==> config.mk <==
export PLATFORM = ihp-sg13g2
export DESIGN_NAME = rr_arbiter
export DESIGN_NICKNAME = d
export VERILOG_FILES = /design/src/rtl/arb_pkg.sv /design/src/rtl/ps8.sv /design/src/rtl/rr_arbiter.sv
export SDC_FILE = /design/constraint.sdc
export NUM_CORES = 1
export LEC_CHECK = 0
export CORE_ASPECT_RATIO = 0.7
export CORE_MARGIN = 20
export CORE_UTILIZATION = 40
export CTS_CLUSTER_SIZE = 5
export DETAILED_ROUTE_END_ITERATION = 12
export DONT_BUFFER_PORTS = 1
export GPL_TIMING_DRIVEN = 0
export SYNTH_ARGS = -nofsm -noshare
export SYNTH_HDL_FRONTEND = slang
export SYNTH_SLANG_ARGS = --single-unit
==> constraint.sdc <==
create_clock -name clk_i -period 2.5 [get_ports clk_i]
set_clock_uncertainty 0.1 [all_clocks]
set_input_delay 0.375 -clock clk_i [delete_from_list [all_inputs] [get_ports clk_i]]
set_output_delay 0.375 -clock clk_i [all_outputs]
set_load 0.01 [all_outputs]
==> src/rtl/arb_pkg.sv <==
// Shared types and constants for the round-robin arbiter.
package arb_pkg;

  typedef enum logic {
    IDLE  = 1'b0,
    GRANT = 1'b1
  } arb_state_t;

  localparam int ARB_HOLD_W = 8;

endpackage

==> src/rtl/ps8.sv <==
// 8-input priority selector: highest-index set request wins, output one-hot.
module ps8 (
  input  logic       en_i,
  input  logic [7:0] req_i,
  output logic [7:0] gnt_o
);

  // higher[k] is set when any request above bit k is present
  logic [7:0] higher;

  assign higher[7] = 1'b0;

  for (genvar gi = 0; gi < 8; gi++) begin : g_sel
    if (gi < 7) begin : g_chain
      assign higher[gi] = higher[gi+1] | req_i[gi+1];
    end
    assign gnt_o[gi] = en_i & req_i[gi] & ~higher[gi];
  end

endmodule

==> src/rtl/rr_arbiter.sv <==
// Round-robin arbiter with bounded tenure, explicit release and one bubble
// cycle between consecutive grants.
module rr_arbiter
  import arb_pkg::*;
#(
  parameter int N        = 8,
  parameter int MAX_HOLD = 16
) (
  input  logic                 clk_i,
  input  logic                 rst_i,
  input  logic                 en_i,
  input  logic [N-1:0]         req_i,
  input  logic [N-1:0]         done_i,
  output logic [N-1:0]         gnt_o,
  output logic [$clog2(N)-1:0] gnt_idx_o,
  output logic                 busy_o
);

  localparam int IW = $clog2(N);
  localparam logic [IW-1:0]         PTR_MAX   = IW'(N - 1);
  localparam logic [ARB_HOLD_W-1:0] HOLD_LAST = ARB_HOLD_W'(MAX_HOLD - 1);

  arb_state_t            state_q, state_d;
  logic [N-1:0]          gnt_q, gnt_d;
  logic [IW-1:0]         ptr_q, ptr_d;
  logic [ARB_HOLD_W-1:0] hold_q, hold_d;
  logic                  rdy_q;

  logic [IW-1:0] shift;
  logic [N-1:0]  rot_req;
  logic [N-1:0]  win;
  logic [IW-1:0] win_idx;
  logic [7:0]    ps_req;
  logic [7:0]    ps_gnt;
  logic          hold_ok;

  // Rotate so that bit ptr lands on the selector's top-priority input.
  assign shift = PTR_MAX - ptr_q;

  for (genvar gi = 0; gi < N; gi++) begin : g_rot
    assign rot_req[gi] = req_i[IW'(gi) - shift];
    assign win[gi]     = ps_gnt[IW'(gi) + shift];
  end

  assign ps_req = 8'(rot_req);

  ps8 u_ps8 (
    .en_i  (1'b1),
    .req_i (ps_req),
    .gnt_o (ps_gnt)
  );

  if (N < 8) begin : g_unused
    logic unused_ps_gnt;
    assign unused_ps_gnt = |ps_gnt[7:N];
  end

  always_comb begin
    win_idx = '0;
    for (int k = 0; k < N; k++) begin
      if (win[k]) win_idx = win_idx | IW'(k);
    end
  end

  always_comb begin
    gnt_idx_o = '0;
    for (int k = 0; k < N; k++) begin
      if (gnt_q[k]) gnt_idx_o = gnt_idx_o | IW'(k);
    end
  end

  assign hold_ok = (|(gnt_q & req_i)) && !(|(gnt_q & done_i)) && en_i
                   && (hold_q < HOLD_LAST);

  always_comb begin
    state_d = state_q;
    gnt_d   = gnt_q;
    ptr_d   = ptr_q;
    hold_d  = hold_q;
    unique case (state_q)
      IDLE: begin
        gnt_d = '0;
        // rdy_q keeps the first edge after reset free of grants
        if (rdy_q && en_i && (|req_i)) begin
          state_d = GRANT;
          gnt_d   = win;
          ptr_d   = win_idx - IW'(1);
          hold_d  = '0;
        end
      end
      GRANT: begin
        if (hold_q < HOLD_LAST) hold_d = hold_q + ARB_HOLD_W'(1);
        if (!hold_ok) begin
          state_d = IDLE;
          gnt_d   = '0;
        end
      end
      default: begin
        state_d = IDLE;
        gnt_d   = '0;
      end
    endcase
  end

  always_ff @(posedge clk_i or posedge rst_i) begin
    if (rst_i) begin
      state_q <= IDLE;
      gnt_q   <= '0;
      ptr_q   <= PTR_MAX;
      hold_q  <= '0;
      rdy_q   <= 1'b0;
    end else begin
      state_q <= state_d;
      gnt_q   <= gnt_d;
      ptr_q   <= ptr_d;
      hold_q  <= hold_d;
      rdy_q   <= 1'b1;
    end
  end

  assign gnt_o  = gnt_q;
  assign busy_o = (state_q == GRANT);

endmodule

==> ihp-sg13g2_excerpts/config.mk <==
# From ihp-sg13g2/config.mk (excerpt)
# The design's config.mk overrides what is set with ?=.
export DONT_USE_CELLS += \
sg13g2_lgcp_1 \
sg13g2_sighold \
sg13g2_slgcp_1 \
sg13g2_dfrbp_2
export CORE_MARGIN ?= 17.5
export PLACE_DENSITY ?= 0.65
export MIN_ROUTING_LAYER    ?= Metal2
export MAX_ROUTING_LAYER    ?= Metal5
==> ihp-sg13g2_excerpts/tech.lef <==
# From ihp-sg13g2/lef/sg13g2_tech.lef (excerpt)
LAYER Metal1
  TYPE ROUTING ;
  DIRECTION HORIZONTAL ;
  PITCH 0.42 ;
  WIDTH 0.16 ;
END Metal1
LAYER Metal2
  TYPE ROUTING ;
  DIRECTION VERTICAL ;
  PITCH 0.48 ;
  WIDTH 0.20 ;
END Metal2
LAYER Metal3
  TYPE ROUTING ;
  DIRECTION HORIZONTAL ;
  PITCH 0.42 ;
  WIDTH 0.20 ;
END Metal3
LAYER Metal4
  TYPE ROUTING ;
  DIRECTION VERTICAL ;
  PITCH 0.48 ;
  WIDTH 0.20 ;
END Metal4
LAYER Metal5
  TYPE ROUTING ;
  DIRECTION HORIZONTAL ;
  PITCH 0.42 ;
  WIDTH 0.20 ;
END Metal5
# From ihp-sg13g2/lef/sg13g2_stdcell.lef (excerpt)
SITE CoreSite
  CLASS CORE ;
  SIZE 0.48 BY 3.78 ;
END CoreSite
==> ihp-sg13g2_excerpts/setRC.tcl <==
# From ihp-sg13g2/setRC.tcl (excerpt)
# kohm/um and pF/um, for estimates until the routed wires are extracted.
set_layer_rc -layer Metal2 -resistance 2.53519E-03 -capacitance 1.69121E-04
set_layer_rc -layer Metal3 -resistance 1.54329E-03 -capacitance 1.82832E-04
set_layer_rc -layer Metal4 -resistance 6.31424E-04 -capacitance 1.66454E-04
set_layer_rc -layer Metal5 -resistance 6.84051E-04 -capacitance 8.57431E-05
set_wire_rc -signal -resistance 2.07259E-03 -capacitance 1.73072E-04
set_wire_rc -clock -resistance 2.48603E-03 -capacitance 1.44812E-04
==> ihp-sg13g2_excerpts/cells.lib <==
/* An excerpt, not the whole library; the values are those that the flow read. It holds, for a
   selection of cell families, the type with the most total area after synthesis of the first run.
   It also covers part of the worst setup path after synthesis of the first run. Delay tables are
   given for some arcs of that path, cut to the rows and columns near its slews and loads. Where
   several tables fit an arc's edges, the slowest sets its delay; tables that set no delay on this
   path are left out. The other tables are samples, cut to their first index points. Everything else
   is left out. */
/* ihp-sg13g2/lib/sg13g2_stdcell_typ_1p20V_25C.lib */
library (sg13g2_stdcell_typ_1p20V_25C) {
  delay_model : table_lookup;
  capacitive_load_unit (1,pf);
  leakage_power_unit : "1pW";
  time_unit : "1ns";
  voltage_unit : "1V";
  nom_temperature : 25;
  nom_voltage : 1.2;
  operating_conditions (sg13g2_stdcell_typ_1p20V_25C) {
    process : 1;
    temperature : 25;
    voltage : 1.2;
  }
  lu_table_template (TIMING_DELAY_7x7ds1) {
    variable_1 : input_net_transition;
    variable_2 : total_output_net_capacitance;
  }
  power_lut_template (passive_POWER_7x1ds1) {
    variable_1 : input_transition_time;
  }
  cell (sg13g2_a21o_2) {
    area : 14.5152;
    pin (X) {
      direction : "output";
      function : "((A1*A2)+B1)";
      timing () {
        related_pin : "B1";
        timing_sense : positive_unate;
        timing_type : combinational;
        when : "(A1 * !A2)";
        cell_fall (TIMING_DELAY_7x7ds1) {
          index_1 ("0.0186, 0.0966, 0.174");
          index_2 ("0.001, 0.0468");
          values ( \
            "0.115742, 0.192986", \
            "0.149941, 0.227516", \
            "0.178189, 0.256936" \
          );
        }
      }
    }
    pin (A1) {
      direction : "input";
      capacitance : 0.00289873;
    }
    pin (A2) {
      direction : "input";
      capacitance : 0.00289238;
    }
    pin (B1) {
      direction : "input";
      capacitance : 0.00274853;
    }
  }
  cell (sg13g2_and2_1) {
    area : 9.072;
    pin (X) {
      direction : "output";
      function : "(A*B)";
      timing () {
        related_pin : "B";
        timing_sense : positive_unate;
        timing_type : combinational;
        cell_fall (TIMING_DELAY_7x7ds1) {
          index_1 ("0.0186, 0.0966, 0.174");
          index_2 ("0.001, 0.0234");
          values ( \
            "0.0614448, 0.117965", \
            "0.0973659, 0.155017", \
            "0.120862, 0.179861" \
          );
        }
      }
    }
    pin (A) {
      direction : "input";
      capacitance : 0.00254256;
    }
    pin (B) {
      direction : "input";
      capacitance : 0.00253612;
    }
  }
  cell (sg13g2_buf_16) {
    area : 45.36;
    pin (X) {
      direction : "output";
      function : "A";
      timing () {
        related_pin : "A";
        timing_sense : positive_unate;
        timing_type : combinational;
        cell_rise (TIMING_DELAY_7x7ds1) {
          index_1 ("0.0186, 0.0966");
          index_2 ("0.001, 0.3744, 0.624");
          values ( \
            "0.0559696, 0.129942, 0.174003", \
            "0.09361, 0.168776, 0.212744" \
          );
        }
      }
    }
    pin (A) {
      direction : "input";
      capacitance : 0.0170499;
    }
  }
  cell (sg13g2_dfrbpq_1) {
    area : 48.9888;
    cell_leakage_power : 510.516;
    pin (Q) {
      direction : "output";
      function : "IQ";
    }
    pin (CLK) {
      direction : "input";
      capacitance : 0.00276968;
      internal_power () {
        rise_power (passive_POWER_7x1ds1) {
          index_1 ("0.0186, 0.0966, 0.174");
          values ( \
            "0.0110468, 0.0106605, 0.0106869" \
          );
        }
      }
    }
    pin (D) {
      direction : "input";
      capacitance : 0.00141962;
    }
    pin (RESET_B) {
      direction : "input";
      capacitance : 0.00508666;
    }
    ff (IQ,IQN) {
      clear : "RESET_B'";
      clocked_on : "CLK";
      next_state : "D";
    }
  }
  cell (sg13g2_mux2_1) {
    area : 18.144;
    cell_leakage_power : 246.339;
    pin (X) {
      direction : "output";
      function : "(!S*A0)+(S*A1)";
    }
    pin (A0) {
      direction : "input";
      capacitance : 0.00278055;
    }
    pin (A1) {
      direction : "input";
      capacitance : 0.00288461;
    }
    pin (S) {
      direction : "input";
      capacitance : 0.00505031;
    }
  }
  cell (sg13g2_mux4_1) {
    area : 38.1024;
    pin (X) {
      direction : "output";
      function : "(A0*(!S0*!S1))+(A1*(S0*!S1))+(A2*(!S0*S1))+(A3*(S0*S1))";
      timing () {
        related_pin : "S0";
        timing_sense : negative_unate;
        timing_type : combinational;
        when : "(A2 * !A3 * S1)";
        cell_fall (TIMING_DELAY_7x7ds1) {
          index_1 ("0.0186, 0.0966");
          index_2 ("0.001, 0.0234");
          values ( \
            "0.194835, 0.275779", \
            "0.234428, 0.315231" \
          );
        }
      }
    }
    pin (A0) {
      direction : "input";
      capacitance : 0.0027824;
    }
    pin (A1) {
      direction : "input";
      capacitance : 0.00275974;
    }
    pin (A2) {
      direction : "input";
      capacitance : 0.00278105;
    }
    pin (A3) {
      direction : "input";
      capacitance : 0.00284281;
    }
    pin (S0) {
      direction : "input";
      capacitance : 0.00824878;
    }
    pin (S1) {
      direction : "input";
      capacitance : 0.00501805;
    }
  }
  cell (sg13g2_nand2_1) {
    area : 7.2576;
    cell_leakage_power : 81.2456;
    pin (Y) {
      direction : "output";
      function : "!(A*B)";
    }
    pin (A) {
      direction : "input";
      capacitance : 0.00288593;
    }
    pin (B) {
      direction : "input";
      capacitance : 0.00297812;
    }
  }
  cell (sg13g2_nor2_1) {
    area : 7.2576;
    cell_leakage_power : 82.9235;
    pin (Y) {
      direction : "output";
      function : "!(A+B)";
    }
    pin (A) {
      direction : "input";
      capacitance : 0.00304068;
    }
    pin (B) {
      direction : "input";
      capacitance : 0.00291906;
    }
  }
  cell (sg13g2_o21ai_1) {
    area : 9.072;
    cell_leakage_power : 126.64;
    pin (Y) {
      direction : "output";
      function : "!((A1+A2)*B1)";
      timing () {
        related_pin : "A1";
        timing_sense : negative_unate;
        timing_type : combinational;
        cell_fall (TIMING_DELAY_7x7ds1) {
          index_1 ("0.0186, 0.0966, 0.174");
          index_2 ("0.001, 0.0234, 0.039");
          values ( \
            "0.0463427, 0.141384, 0.206096", \
            "0.0732122, 0.176555, 0.241735", \
            "0.089886, 0.206298, 0.274053" \
          );
        }
      }
    }
    pin (A1) {
      direction : "input";
      capacitance : 0.00337155;
    }
    pin (A2) {
      direction : "input";
      capacitance : 0.0033406;
    }
    pin (B1) {
      direction : "input";
      capacitance : 0.00320963;
    }
  }
}
Word level (Yosys, flattened, before mapping):

Cells that the tools add are included.

* input port bits: 19
* output and inout bits: 12
* word-level logic and storage cells: 132
* register bits after elaboration: 21

* $lt $le $gt $ge: 17
* add/sub/neg operators: 18
* reductions and logical operators: 11
* mux-type cells: 55
* equal/unequal tests: 3
* bitwise operators: 23

Operators by type and width (number)
* $lt A3 B4 Y1 const B: 16
* $bmux W1 S3: 16
* $mux W8: 4
* $pmux W8 S2: 2
* $mux W3: 8
* $reduce_or A8 Y1: 3
* $mux W1: 20
* $and A8 B8 Y8: 2
* $sub A3 B3 Y3 const A: 5
* $add A3 B3 Y3 const A: 4
* $add A8 B1 Y8 const B: 1
* $lt A8 B4 Y1 const B: 1
* $mux W2: 4
* $not A1 Y1: 8
* $and A1 B1 Y1: 7
* $add A2 B3 Y3 const A: 2
* $or A1 B1 Y1: 6
* $sub A1 B3 Y3 const A: 2
* $sub A2 B3 Y3 const A: 2
* $logic_and A1 B1 Y1: 5
* $ne A2 B2 Y1 const B: 2
* $reduce_and A2 Y1: 2
* $add A1 B3 Y3 const A: 1
* $sub A3 B1 Y3 const B: 1
* 3 further kinds: 3

Logic depth before layout (Yosys ltp):

Gate-level depths: netlist of the first run.

* depth in word-level cells: 22
* gate-level depth with buffers: 12
* gate-level depth less buffers: 9

Hierarchy:

From an unflattened synthesis of the first run, not the netlist that was laid out.

* cell total of the unflattened synthesis: 172
* area, all modules: 3127.4 µm²

Modules (own cells, without submodules)
* rr_arbiter: cells an instance 156, area each 2969.6 µm², sequential area each 1028.8 µm², instances 1
* ps8: cells an instance 16, area each 157.9 µm², sequential area each 0.0 µm², instances 1

Least setup slack after synthesis of the first run:

OpenSTA, ideal clock, no wires.

* path kind: register -> register
* from: reg ptr_q[1]
* to: reg ptr_q[2]
* stages on the path, launching flop included: 11
* arrival time: 1529 ps
* path buffers: 2
* library setup time: 122 ps
* path slack: 749 ps
* clock period less this slack: 1751 ps
* data required time: 2278 ps
* cells stage by stage: dfrbpq_1 > buf_16 > buf_16 > mux4_1 > and2_1 > a21o_2 > mux2_1 > a221oi_1 > and4_1 > a21o_1 > o21ai_1

* longest elaborated chain between the ends: 22
* elaborated cells on any way between the ends: 74
* classes of those cells: add/sub: 17; mux: 37; bitwise: 20

RTL lines
* start, declared: line rr_arbiter.sv:25 `logic [IW-1:0] ptr_q, ptr_d;`
* start signal, assigned: line rr_arbiter.sv:115 `ptr_q <= ptr_d;`
* $sub A3 B3 Y3 *: line rr_arbiter.sv:38 `assign shift = PTR_MAX - ptr_q;`
* $sub A3 B3 Y3: line rr_arbiter.sv:41 `assign rot_req[gi] = req_i[IW'(gi) - shift];`
* $bmux W1 S3: line rr_arbiter.sv:41
* $mux W1 (implied by the code): line rr_arbiter.sv:41
* $or A1 B1 Y1 (6 in a row): line ps8.sv:15 `assign higher[gi] = higher[gi+1] | req_i[gi+1];`
* $not A1 Y1: line ps8.sv:17 `assign gnt_o[gi] = en_i & req_i[gi] & ~higher[gi];`
* $and A1 B1 Y1: line ps8.sv:17
* $bmux W1 S3: line rr_arbiter.sv:42 `assign win[gi] = ps_gnt[IW'(gi) + shift];`
* $mux W1 (implied by the code): line rr_arbiter.sv:42
* $mux W1: line rr_arbiter.sv:61 `if (win[k]) win_idx = win_idx | IW'(k);`
* $mux W2 (2 in a row): line rr_arbiter.sv:61
* $mux W3 (3 in a row): line rr_arbiter.sv:61
* $mux W3 *: line rr_arbiter.sv:61
* $sub A3 B1 Y3 *: line rr_arbiter.sv:87 `ptr_d = win_idx - IW'(1);`

Mark *: on every way between the ends. The rest lies on a longest branch, timed or not. The select of a mux whose other input is x is not followed.
A chain may end at the register's enable or synchronous reset.

Worst setup path in the final report of the first run:

Same ends and word-level chain as after synthesis.

The excerpt's cells in the synthesized netlist of the first run:

Instances and area
* dfrbpq_1: number 21, area of all instances 1028.8 µm²
* mux2_1: number 23, area of all instances 417.3 µm²
* mux4_1: number 7, area of all instances 266.7 µm²
* o21ai_1: number 24, area of all instances 217.7 µm²
* nand2_1: number 21, area of all instances 152.4 µm²
* nor2_1: number 18, area of all instances 130.6 µm²
* and2_1: number 13, area of all instances 117.9 µm²
* buf_16: number 2, area of all instances 90.7 µm²
* a21o_2: number 1, area of all instances 14.5 µm²
* other types (23): number 118, area of all instances 1175.3 µm²
* total: number 248, area of all instances 3612.1 µm²

Cell delays on the worst setup path before layout of the first run:

OpenSTA, ideal clock, no wires.

* path kind: register -> register
* clock arrival at the launching flip-flop: 0.0000 ns

Arc by arc
* dfrbpq_1: pins CLK->Q, transitions rise->rise, slew at the input 0.0000 ns, fanout 1, load capacitance 0.0173 pF, cell delay 0.1948 ns
* buf_16: pins A->X, transitions rise->rise, slew at the input 0.0798 ns, fanout 6, load capacitance 0.0428 pF, cell delay 0.0939 ns
* buf_16: pins A->X, transitions rise->rise, slew at the input 0.0273 ns, fanout 10, load capacitance 0.0680 pF, cell delay 0.0735 ns
* mux4_1: pins S0->X, transitions rise->fall, slew at the input 0.0311 ns, fanout 3, load capacitance 0.0081 pF, cell delay 0.2269 ns
* and2_1: pins B->X, transitions fall->fall, slew at the input 0.0542 ns, fanout 2, load capacitance 0.0053 pF, cell delay 0.0887 ns
* a21o_2: pins B1->X, transitions fall->fall, slew at the input 0.0289 ns, fanout 5, load capacitance 0.0172 pF, cell delay 0.1476 ns
* mux2_1: pins A0->X, transitions fall->fall, slew at the input 0.0518 ns, fanout 2, load capacitance 0.0061 pF, cell delay 0.1276 ns
* a221oi_1: pins B2->Y, transitions fall->rise, slew at the input 0.0444 ns, fanout 4, load capacitance 0.0110 pF, cell delay 0.2066 ns
* and4_1: pins A->X, transitions rise->rise, slew at the input 0.2058 ns, fanout 2, load capacitance 0.0062 pF, cell delay 0.1959 ns
* a21o_1: pins A1->X, transitions rise->rise, slew at the input 0.0550 ns, fanout 2, load capacitance 0.0070 pF, cell delay 0.1164 ns
* o21ai_1: pins A1->Y, transitions rise->fall, slew at the input 0.0442 ns, fanout 1, load capacitance 0.0014 pF, cell delay 0.0570 ns

* arrival time: 1.5289 ns
* data required time: 2.2780 ns
* path slack: 0.7490 ns

==> qor.txt, run 1 <==
status = finished, final reports clean
Chip Width = 154 µm
FMAX = 427 MHz
Slew Limit Fails = 0
Die Ht = 120 µm
clk root buf = buf_4
DR WL Metal4 = 292 µm
Hold Crit Class = reg -> reg
total CTS buffers = 5
Power Dens Cells = 523 nW/µm²
Via density = 6.99
Routed Antenna Nets = 0
global-route wire length before repair = 12900 µm
internal power = 1.20 mW
Ant. Diodes = 0
P&R area growth vs syn = 5.93%
Avg WL per Cell = 31.1 µm
#FFs+latches synth = 21
Worst Path Max Fanout = 8
Synth Cell Area = 3610 µm²
DIE AREA = 18400 µm²
H-tree lvl count = 2
Comb power frac = 63.1%
Max Cap Viol = 0
peak supply drop = 4170 µV
Filler cells = 537
Ports = 31
Clock power frac = 7.7%
Hold Violations, Final = 0
Critical Path RT = 2460 ps
top_reg_cell synth = dfrbpq_1
Tcrit/Tclk final = 93.6%
area leader, netlist = dfrbpq_1
hold_buf cts = 0
Metal3 WL = 4390 µm
syn avg cell area = 14.6 µm²
Syn. warnings = 1
num rows = 20
Pleak = 311 nW
Synth area leaders = dfrbpq_1 28%, mux2_1 12%, mux4_1 7.4%, o21ai_1 6.0%, nand2_1 4.2%
final core occ = 44.7%
Reg clk slew, reported paths = 40 ps
later-pin clock latency in the skew report = 190 ps
CP Launch Type = flip-flop
fin crit period = 2340 ps
switching share of power = 40.0%
tap cells = 0
# resized after CTS = 0
Vias = 1907
share of cells above drive strength 1 = 5.86%
syn nets = 267
TritonCTS Sinks = 21
NumNets Final = 291
post-CTS setup buffers = 0
core area = 8560 µm²
setup TNS = 0 ps
port bufs = 0
Synth cell types = 32
First-pass DRT Iterations = 4
DRC Markers = 0
DP HPWL = 7050 µm
final setup violation count = 0
DRT iter0 DRCs = 147
vias in the first global route = 1988
RSZ-0062 raised after global routing = false
CP Class = reg -> reg
share of the synthesized area in the top cell type = 28.5%
clock buffer depth = 2
Slew headroom = 88.9%
Starting Density = 42.2%
grt ovf = 0
cells after synthesis = 248
Metal2 wire length = 3800 µm
crit path DAT = 2300 ps
CTS tree = done
drt total wl = 8480 µm
max-fanout violation count = 0
Setup crit end kind = flip-flop
sequential power share = 29.3%
P_sw = 802 µW
Slew @ Worst Pin = 279 ps
initial antenna violation count = 0
GPL Wtd Cong = 0.485
largest net degree at the start of global routing = 10
global router's overall resource usage = 6.16%
post-synthesis sequential area ratio = 28.5%
## stage by stage
stage | power, mW | cells | hold slack (ps) | worst slack, ps | area, µm²
2_1_floorplan | 1.54 | 248 | 154 | 749 | 3610
3_3_place_gp | 1.78 | 248 | 165 | 485 | 3610
3_5_place_dp | 1.82 | 265 | 166 | 89.5 | 3740
4_1_cts | 1.98 | 273 | 179 | 78.4 | 3820
5_1_grt | 2.11 | 273 | 184 | 71.5 | 3830
6_report | 2.00 | 273 | 173 | 160 | 3830
## power groups by stage
stage          Sequential (mW)  Combinational [mW]  Clock (mW)
2_1_floorplan            0.575               0.962           0
3_3_place_gp             0.591                1.19           0
3_5_place_dp             0.593                1.23           0
4_1_cts                  0.587                1.23       0.157
5_1_grt                  0.592                1.35       0.170
6_report                 0.586                1.26       0.154
## worst max-delay path, cell delays in order, from the launching register on
cell	delay (ps)
dfrbpq_1	220
buf_16	100
buf_16	60
buf_2	160
buf_2	130
buf_1	180
inv_1	90
buf_1	100
buf_1	160
mux2_1	170
a221oi_1	270
and4_1	230
a21o_1	130
o21ai_1	100
## registers in the layout, summed over array words and instances, names as in the netlist
name and flops:
rdy_q 1, busy_o 1, gnt_o 8, ptr_q 3, hold_q 8
## area by class of cell
| cell class | count | area [µm²] | area share, % |
|---|---|---|---|
| tie cells | 1 | 7.26 | 0.190 |
| plain buffers | 17 | 209 | 5.45 |
| multi-input cells | 198 | 2310 | 60.3 |
| clock inverters | 3 | 16.3 | 0.427 |
| flip-flops and latches | 21 | 1030 | 26.9 |
| inverters | 11 | 59.9 | 1.56 |
| clock buffers | 5 | 72.6 | 1.90 |
| repair buffers | 17 | 125 | 3.27 |
## synthesized netlist by cell type, drive strengths merged (2+ instances only)
library cell   n
nand3          8
or2            7
nand4          3
o21ai         24
nor2b         11
nand2         21
a221oi         7
a21oi         12
and2          13
nor3           7
a21o           6
xnor2          5
buf           17
and4           2
nor4           5
mux2          23
dfrbpq        21
inv           11
nor2          19
a22oi         11
or4            3
mux4           7
## path summary, 6_finish.rpt
| check | from | to | slack (ps) | cells after the start |
|---|---|---|---|---|
| setup / recovery | ptr_q[1] | ptr_q[2] | 160 | 13 |
| hold / removal | hold_q[6] | hold_q[6] | 170 | 1 |
| setup reg to reg | ptr_q[1] | ptr_q[2] | 160 | 13 |
| hold reg to reg | hold_q[6] | hold_q[6] | 170 | 1 |
| max in group asynchronous | rst_i | hold_q[4] | 1640 | 3 |
| min in group asynchronous | rst_i | ptr_q[2] | 370 | 2 |
## per-layer routing
metal | track usage [%] | share of wire [%]
Metal2 | 13.6 | 45
Metal3 | 11.3 | 52
Metal4 | 0 | 3.4
Metal5 | 0 | 0
## kinds of logic (layout without fill, tap and decap cells)
logic type	count (synthesis)	after routing	share of synthesized area [%]
xor+xnor	5	5	2.01
other cells	1	1	0.201
mux	30	30	18.9
compound gates	60	60	17.3
flops	21	21	28.5
simple gates	103	103	25.6
buf+inv	28	53	7.43
## layout by cell type (no fill, tap or decap), types with 7 or more instances in the layout
cell type / instances
or2_1: 7
nand3_1: 8
a221oi_1: 7
a21oi_1: 12
mux2_1: 23
o21ai_1: 24
nor2b_1: 11
mux4_1: 7
dfrbpq_1: 21
a22oi_1: 11
nand2_1: 21
buf_1: 26
nor2_1: 18
inv_1: 14
and2_1: 13
Note: power is estimated with default switching activity, not from simulation.
==> run 2, diff against run 1 <==
==> constraint.sdc (replaced) <==
create_clock -name clk_i -period 2.1 [get_ports clk_i]
set_clock_uncertainty 0.1 [all_clocks]
set_input_delay 0.315 -clock clk_i [delete_from_list [all_inputs] [get_ports clk_i]]
set_output_delay 0.315 -clock clk_i [all_outputs]
set_load 0.01 [all_outputs]
==> qor.txt, run 2 (same netlist as run 1, synthesis figures left out) <==
NumNets Final = 303
Pleak = 303 nW
largest net degree at the start of global routing = 10
Avg WL per Cell = 30.7 µm
Die Ht = 120 µm
Tcrit/Tclk final = 98.1%
port bufs = 0
CP Launch Type = flip-flop
Worst Path Max Fanout = 8
Power Dens Cells = 636 nW/µm²
Hold Crit Class = reg -> reg
drt total wl = 8760 µm
Max Cap Viol = 0
final setup violation count = 0
vias in the first global route = 2008
status = finished, final reports clean
num rows = 20
Slew @ Worst Pin = 251 ps
global router's overall resource usage = 6.24%
fin crit period = 2060 ps
DRC Markers = 0
initial antenna violation count = 0
tap cells = 0
share of cells above drive strength 1 = 10.2%
total CTS buffers = 5
most frequent cells in the layout = 31 x buf_1, 24 x o21ai_1, 23 x mux2_1
clock buffer depth = 2
Via density = 6.98
R2R setup slack = 40 ps
RSZ-0062 raised after global routing = true
most common cell after layout, fill and taps aside = buf_1
Ant. Diodes = 0
Reg-to-Reg Start = ptr_q[1]
worst-case reg-to-reg path depth = 12
GPL Wtd Cong = 0.485
Starting Density = 42.2%
final core occ = 46.7%
Slew Limit Fails = 0
Vias = 1990
max-fanout violation count = 0
core area = 8560 µm²
hold path cells = 1
clk root buf = buf_4
Ports = 31
DRT iter0 DRCs = 167
later-pin clock latency in the skew report = 190 ps
Worst Hold Launch = hold_q[6]
DIE AREA = 18400 µm²
Placed Cells incl. Taps = 265
Hold Violations, Final = 0
H-tree lvl count = 2
worst hold endpoint = hold_q[6]
P&R area growth vs syn = 10.8%
total power = 2.54 mW
Critical Path RT = 2040 ps
First-pass DRT Iterations = 4
Final Cell Area = 4000 µm²
Slew headroom = 90.0%
area post-placement = 3740 µm²
worst hold slack = 174 ps
Reg clk slew, reported paths = 40 ps
Chip Width = 154 µm
grt ovf = 0
peak supply drop = 5580 µV
CTS tree = done
Setup crit end kind = flip-flop
FMAX = 485 MHz
DP HPWL = 7050 µm
reg-to-reg endpoint = ptr_q[1]
global-route wire length before repair = 13100 µm
Routed Antenna Nets = 0
TritonCTS Sinks = 21
crit path DAT = 2000 ps
CP Class = reg -> reg
Post-Layout Cell Count = 285
## run 2: metrics by stage
stage / setup TNS [ps] / worst slack (ps)
detailed placement: -1360 / -310
CTS: 0 / 10.4
finish: 0 / 39.4
global route: -53.4 / -35.9
global placement: 0 / 85.1
floorplan: 0 / 349
## run 2: worst max-delay path by stage
stage | from | to | cells after the start
6_report | ptr_q[1] | ptr_q[1] | 12
3_5_place_dp | ptr_q[1] | ptr_q[2] | 13
2_1_floorplan | ptr_q[1] | ptr_q[2] | 10
3_3_place_gp | ptr_q[1] | ptr_q[1] | 11
5_1_grt | ptr_q[1] | ptr_q[1] | 12
4_1_cts | ptr_q[1] | ptr_q[1] | 14
## run 2: worst max-delay path, stage by stage, from the launching register on
cell	delay (ps)
dfrbpq_2	200
buf_16	80
buf_16	70
buf_16	70
mux4_1	240
and2_1	100
a21o_2	170
nor3_2	170
mux2_1	160
a221oi_1	120
and4_1	140
a21o_1	130
o21ai_1	150
## run 2: metal layers
layer | wire, µm | GRT usage (%) | up-vias
Metal1 | - | - | 991
Metal2 | 4090 | 13.9 | 942
Metal3 | 4440 | 11.3 | 55
Metal4 | 232 | 0 | 2
Metal5 | 1 | 0 | -
## run 2: area by class of cell
| class | instances | area [µm²] |
|---|---|---|
| Buffer | 17 | 209 |
| Clock buffer | 5 | 72.6 |
| Multi-Input combinational cell | 198 | 2340 |
| Sequential cell | 21 | 1030 |
| Tie cell | 1 | 7.26 |
| Timing Repair Buffer | 29 | 267 |
| Fill cell | 530 | 4560 |
| Inverter | 11 | 59.9 |
| Clock inverter | 3 | 16.3 |
## run 2: where the power goes
group	internal, mW	switching, mW
logic	0.795	0.865
registers	0.641	0.0582
clock network	0.0920	0.0925
## run 2: repair_timing
action,4_1_cts,5_1_grt
pin swaps,4,10
gates resized for setup,5,12
setup buffers,7,5
hold endpoints to repair,0,0
endpoints found under the setup margin,11,5
hold buffers,0,0
==> run 3, diff against run 2 <==
==> constraint.sdc (replaced) <==
create_clock -name clk_i -period 2 [get_ports clk_i]
set_clock_uncertainty 0.1 [all_clocks]
set_input_delay 0.3 -clock clk_i [delete_from_list [all_inputs] [get_ports clk_i]]
set_output_delay 0.3 -clock clk_i [all_outputs]
set_load 0.01 [all_outputs]
==> qor.txt, run 3 (same netlist as run 1, synthesis figures left out) <==
core area = 8560 µm²
status = finished with violations
final worst-path setup slack = -34.1 ps
Routed Antenna Nets = 0
Worst Hold Launch = hold_q[6]
GPL Wtd Cong = 0.485
pre-CTS setup slack = -410 ps
Vias = 2035
Reg clk slew, reported paths = 40 ps
setup TNS = -49.1 ps
Avg WL per Cell = 30.2 µm
CP Cell Sequence = buf_16 > buf_16 > buf_16 > mux4_1 > and2_1 > a21o_2 > buf_1 > mux2_1 > a221oi_1 > mux2_1 > nand3_1 > o21ai_1
Final Cell Area = 4090 µm²
Ports = 31
DRT iter0 DRCs = 169
total CTS buffers = 5
CP Class = reg -> reg
Slew @ Worst Pin = 268 ps
failing checks = setup timing
Power Dens Cells = 667 nW/µm²
DP HPWL = 7050 µm
Filler cells = 527
final setup violation count = 2
Pleak = 298 nW
H-tree lvl count = 2
fin crit period = 2030 ps
Via density = 6.92
peak supply drop = 7260 µV
First-pass DRT Iterations = 4
Slew headroom = 89.3%
area post-placement = 3740 µm²
Crit path top cell by count = buf_16
Critical Path Start = ptr_q[1]
P&R area growth vs syn = 13.2%
later-pin clock latency in the skew report = 190 ps
clk root buf = buf_4
crit path DAT = 1970 ps
CP max stage delay = 250 ps
Slew Limit Fails = 0
clock buffer depth = 2
most common cell after layout, fill and taps aside = buf_1
Crit path max-delay family = multiplexers
Setup crit end kind = flip-flop
global-route wire length before repair = 13300 µm
most frequent cells in the layout = 40 x buf_1, 24 x o21ai_1, 21 x mux2_1, 21 x nand2_1, 20 x dfrbpq_1
Placed Cells incl. Taps = 265
share of cells above drive strength 1 = 11.2%
Chip Width = 154 µm
Starting Density = 42.2%
tap cells = 0
Tcrit/Tclk final = 102%
CTS tree = done
CP Launch Type = flip-flop
buffers and inverters on the worst path = 4
initial antenna violation count = 0
num rows = 20
slowest library cell on the worst path = mux4_1
max-fanout violation count = 0
grt ovf = 0
hold_buf cts = 0
FF/Latch Area = 1030 µm²
Max Cap Viol = 0
FMAX = 492 MHz
Hold Violations, Final = 0
port bufs = 0
Die Ht = 120 µm
Critical Path RT = 1940 ps
Post-Layout Cell Count = 294
Ant. Diodes = 0
Hold Crit Class = reg -> reg
DIE AREA = 18400 µm²
NumNets Final = 312
Reg-to-Reg Start = ptr_q[1]
multi-input logic area = 2350 µm²
vias in the first global route = 2056
DRC Markers = 0
TritonCTS Sinks = 21
global router's overall resource usage = 6.33%
Worst Path Max Fanout = 8
total power = 2.72 mW
largest net degree at the start of global routing = 10
drt total wl = 8870 µm
RSZ-0062 raised after global routing = true
[run 3: cell types whose count changed in the layout (fill, tap and decap cells not counted)]
cell / delta
buf_1: +9
buf_2: -2
buf_4: +2
mux2_1: -2
mux2_2: +2
inv_1: -1
inv_2: +1
nor2b_1: -1
nor2b_2: +1
[run 3: cell type report]
type	instances	share of cell area, %
tie	1	0.178
inverter	11	1.51
sequential	21	25.2
buffer	17	5.24
clock buffer	5	1.78
clock inverter	3	0.399
multi-input combinational	198	57.4
timing repair buffer	38	8.26
[run 3: routing by layer]
layer / track usage (%) / share of wire (%) / routed length (µm) / vias up
Metal3: 11.5 / 51 / 4530 / 63
Metal1: - / - / - / 1009
Metal4: 0 / 2.9 / 261 / 2
Metal2: 14.2 / 46 / 4070 / 961
Metal5: 0 / 0.056 / 5 / -
[run 3: stage by stage]
step	utilization (%)	hold WS (ps)
5_1_grt	47.7	184
3_5_place_dp	43.6	166
4_1_cts	46.4	179
2_1_floorplan	-	154
3_3_place_gp	42.2	165
6_report	47.7	173
[run 3: worst paths after layout]
check                      cells after the start  slack [ps]         to
hold reg to reg                                1         170  hold_q[6]
setup / recovery                              12         -30   ptr_q[2]
min in group asynchronous                      2         300   ptr_q[2]
setup reg to reg                              12         -30   ptr_q[2]
max in group asynchronous                      3        1210  hold_q[4]
hold / removal                                 1         170  hold_q[6]
[run 3: repair_timing]
item,in CTS,in global routing
setup buffers,13,10
pin swaps,8,13
gates resized for setup,12,9
gates cloned,0,0
endpoints found under the setup margin,11,7
[run 3: worst reg2reg max path, stage by stage, from the launching register on]
cell	delay [ps]
dfrbpq_2	200
buf_16	80
buf_16	60
buf_16	70
mux4_1	250
and2_1	100
a21o_2	150
buf_1	80
mux2_1	140
a221oi_1	230
mux2_1	180
nand3_1	80
o21ai_1	150
[run 3: power breakdown]
part / switching [mW] / total, mW / internal (mW)
registers: 0.0616 / 0.734 / 0.673
clock network: 0.0959 / 0.193 / 0.0966
logic: 0.922 / 1.80 / 0.876
total: 1.08 / 2.72 / 1.65
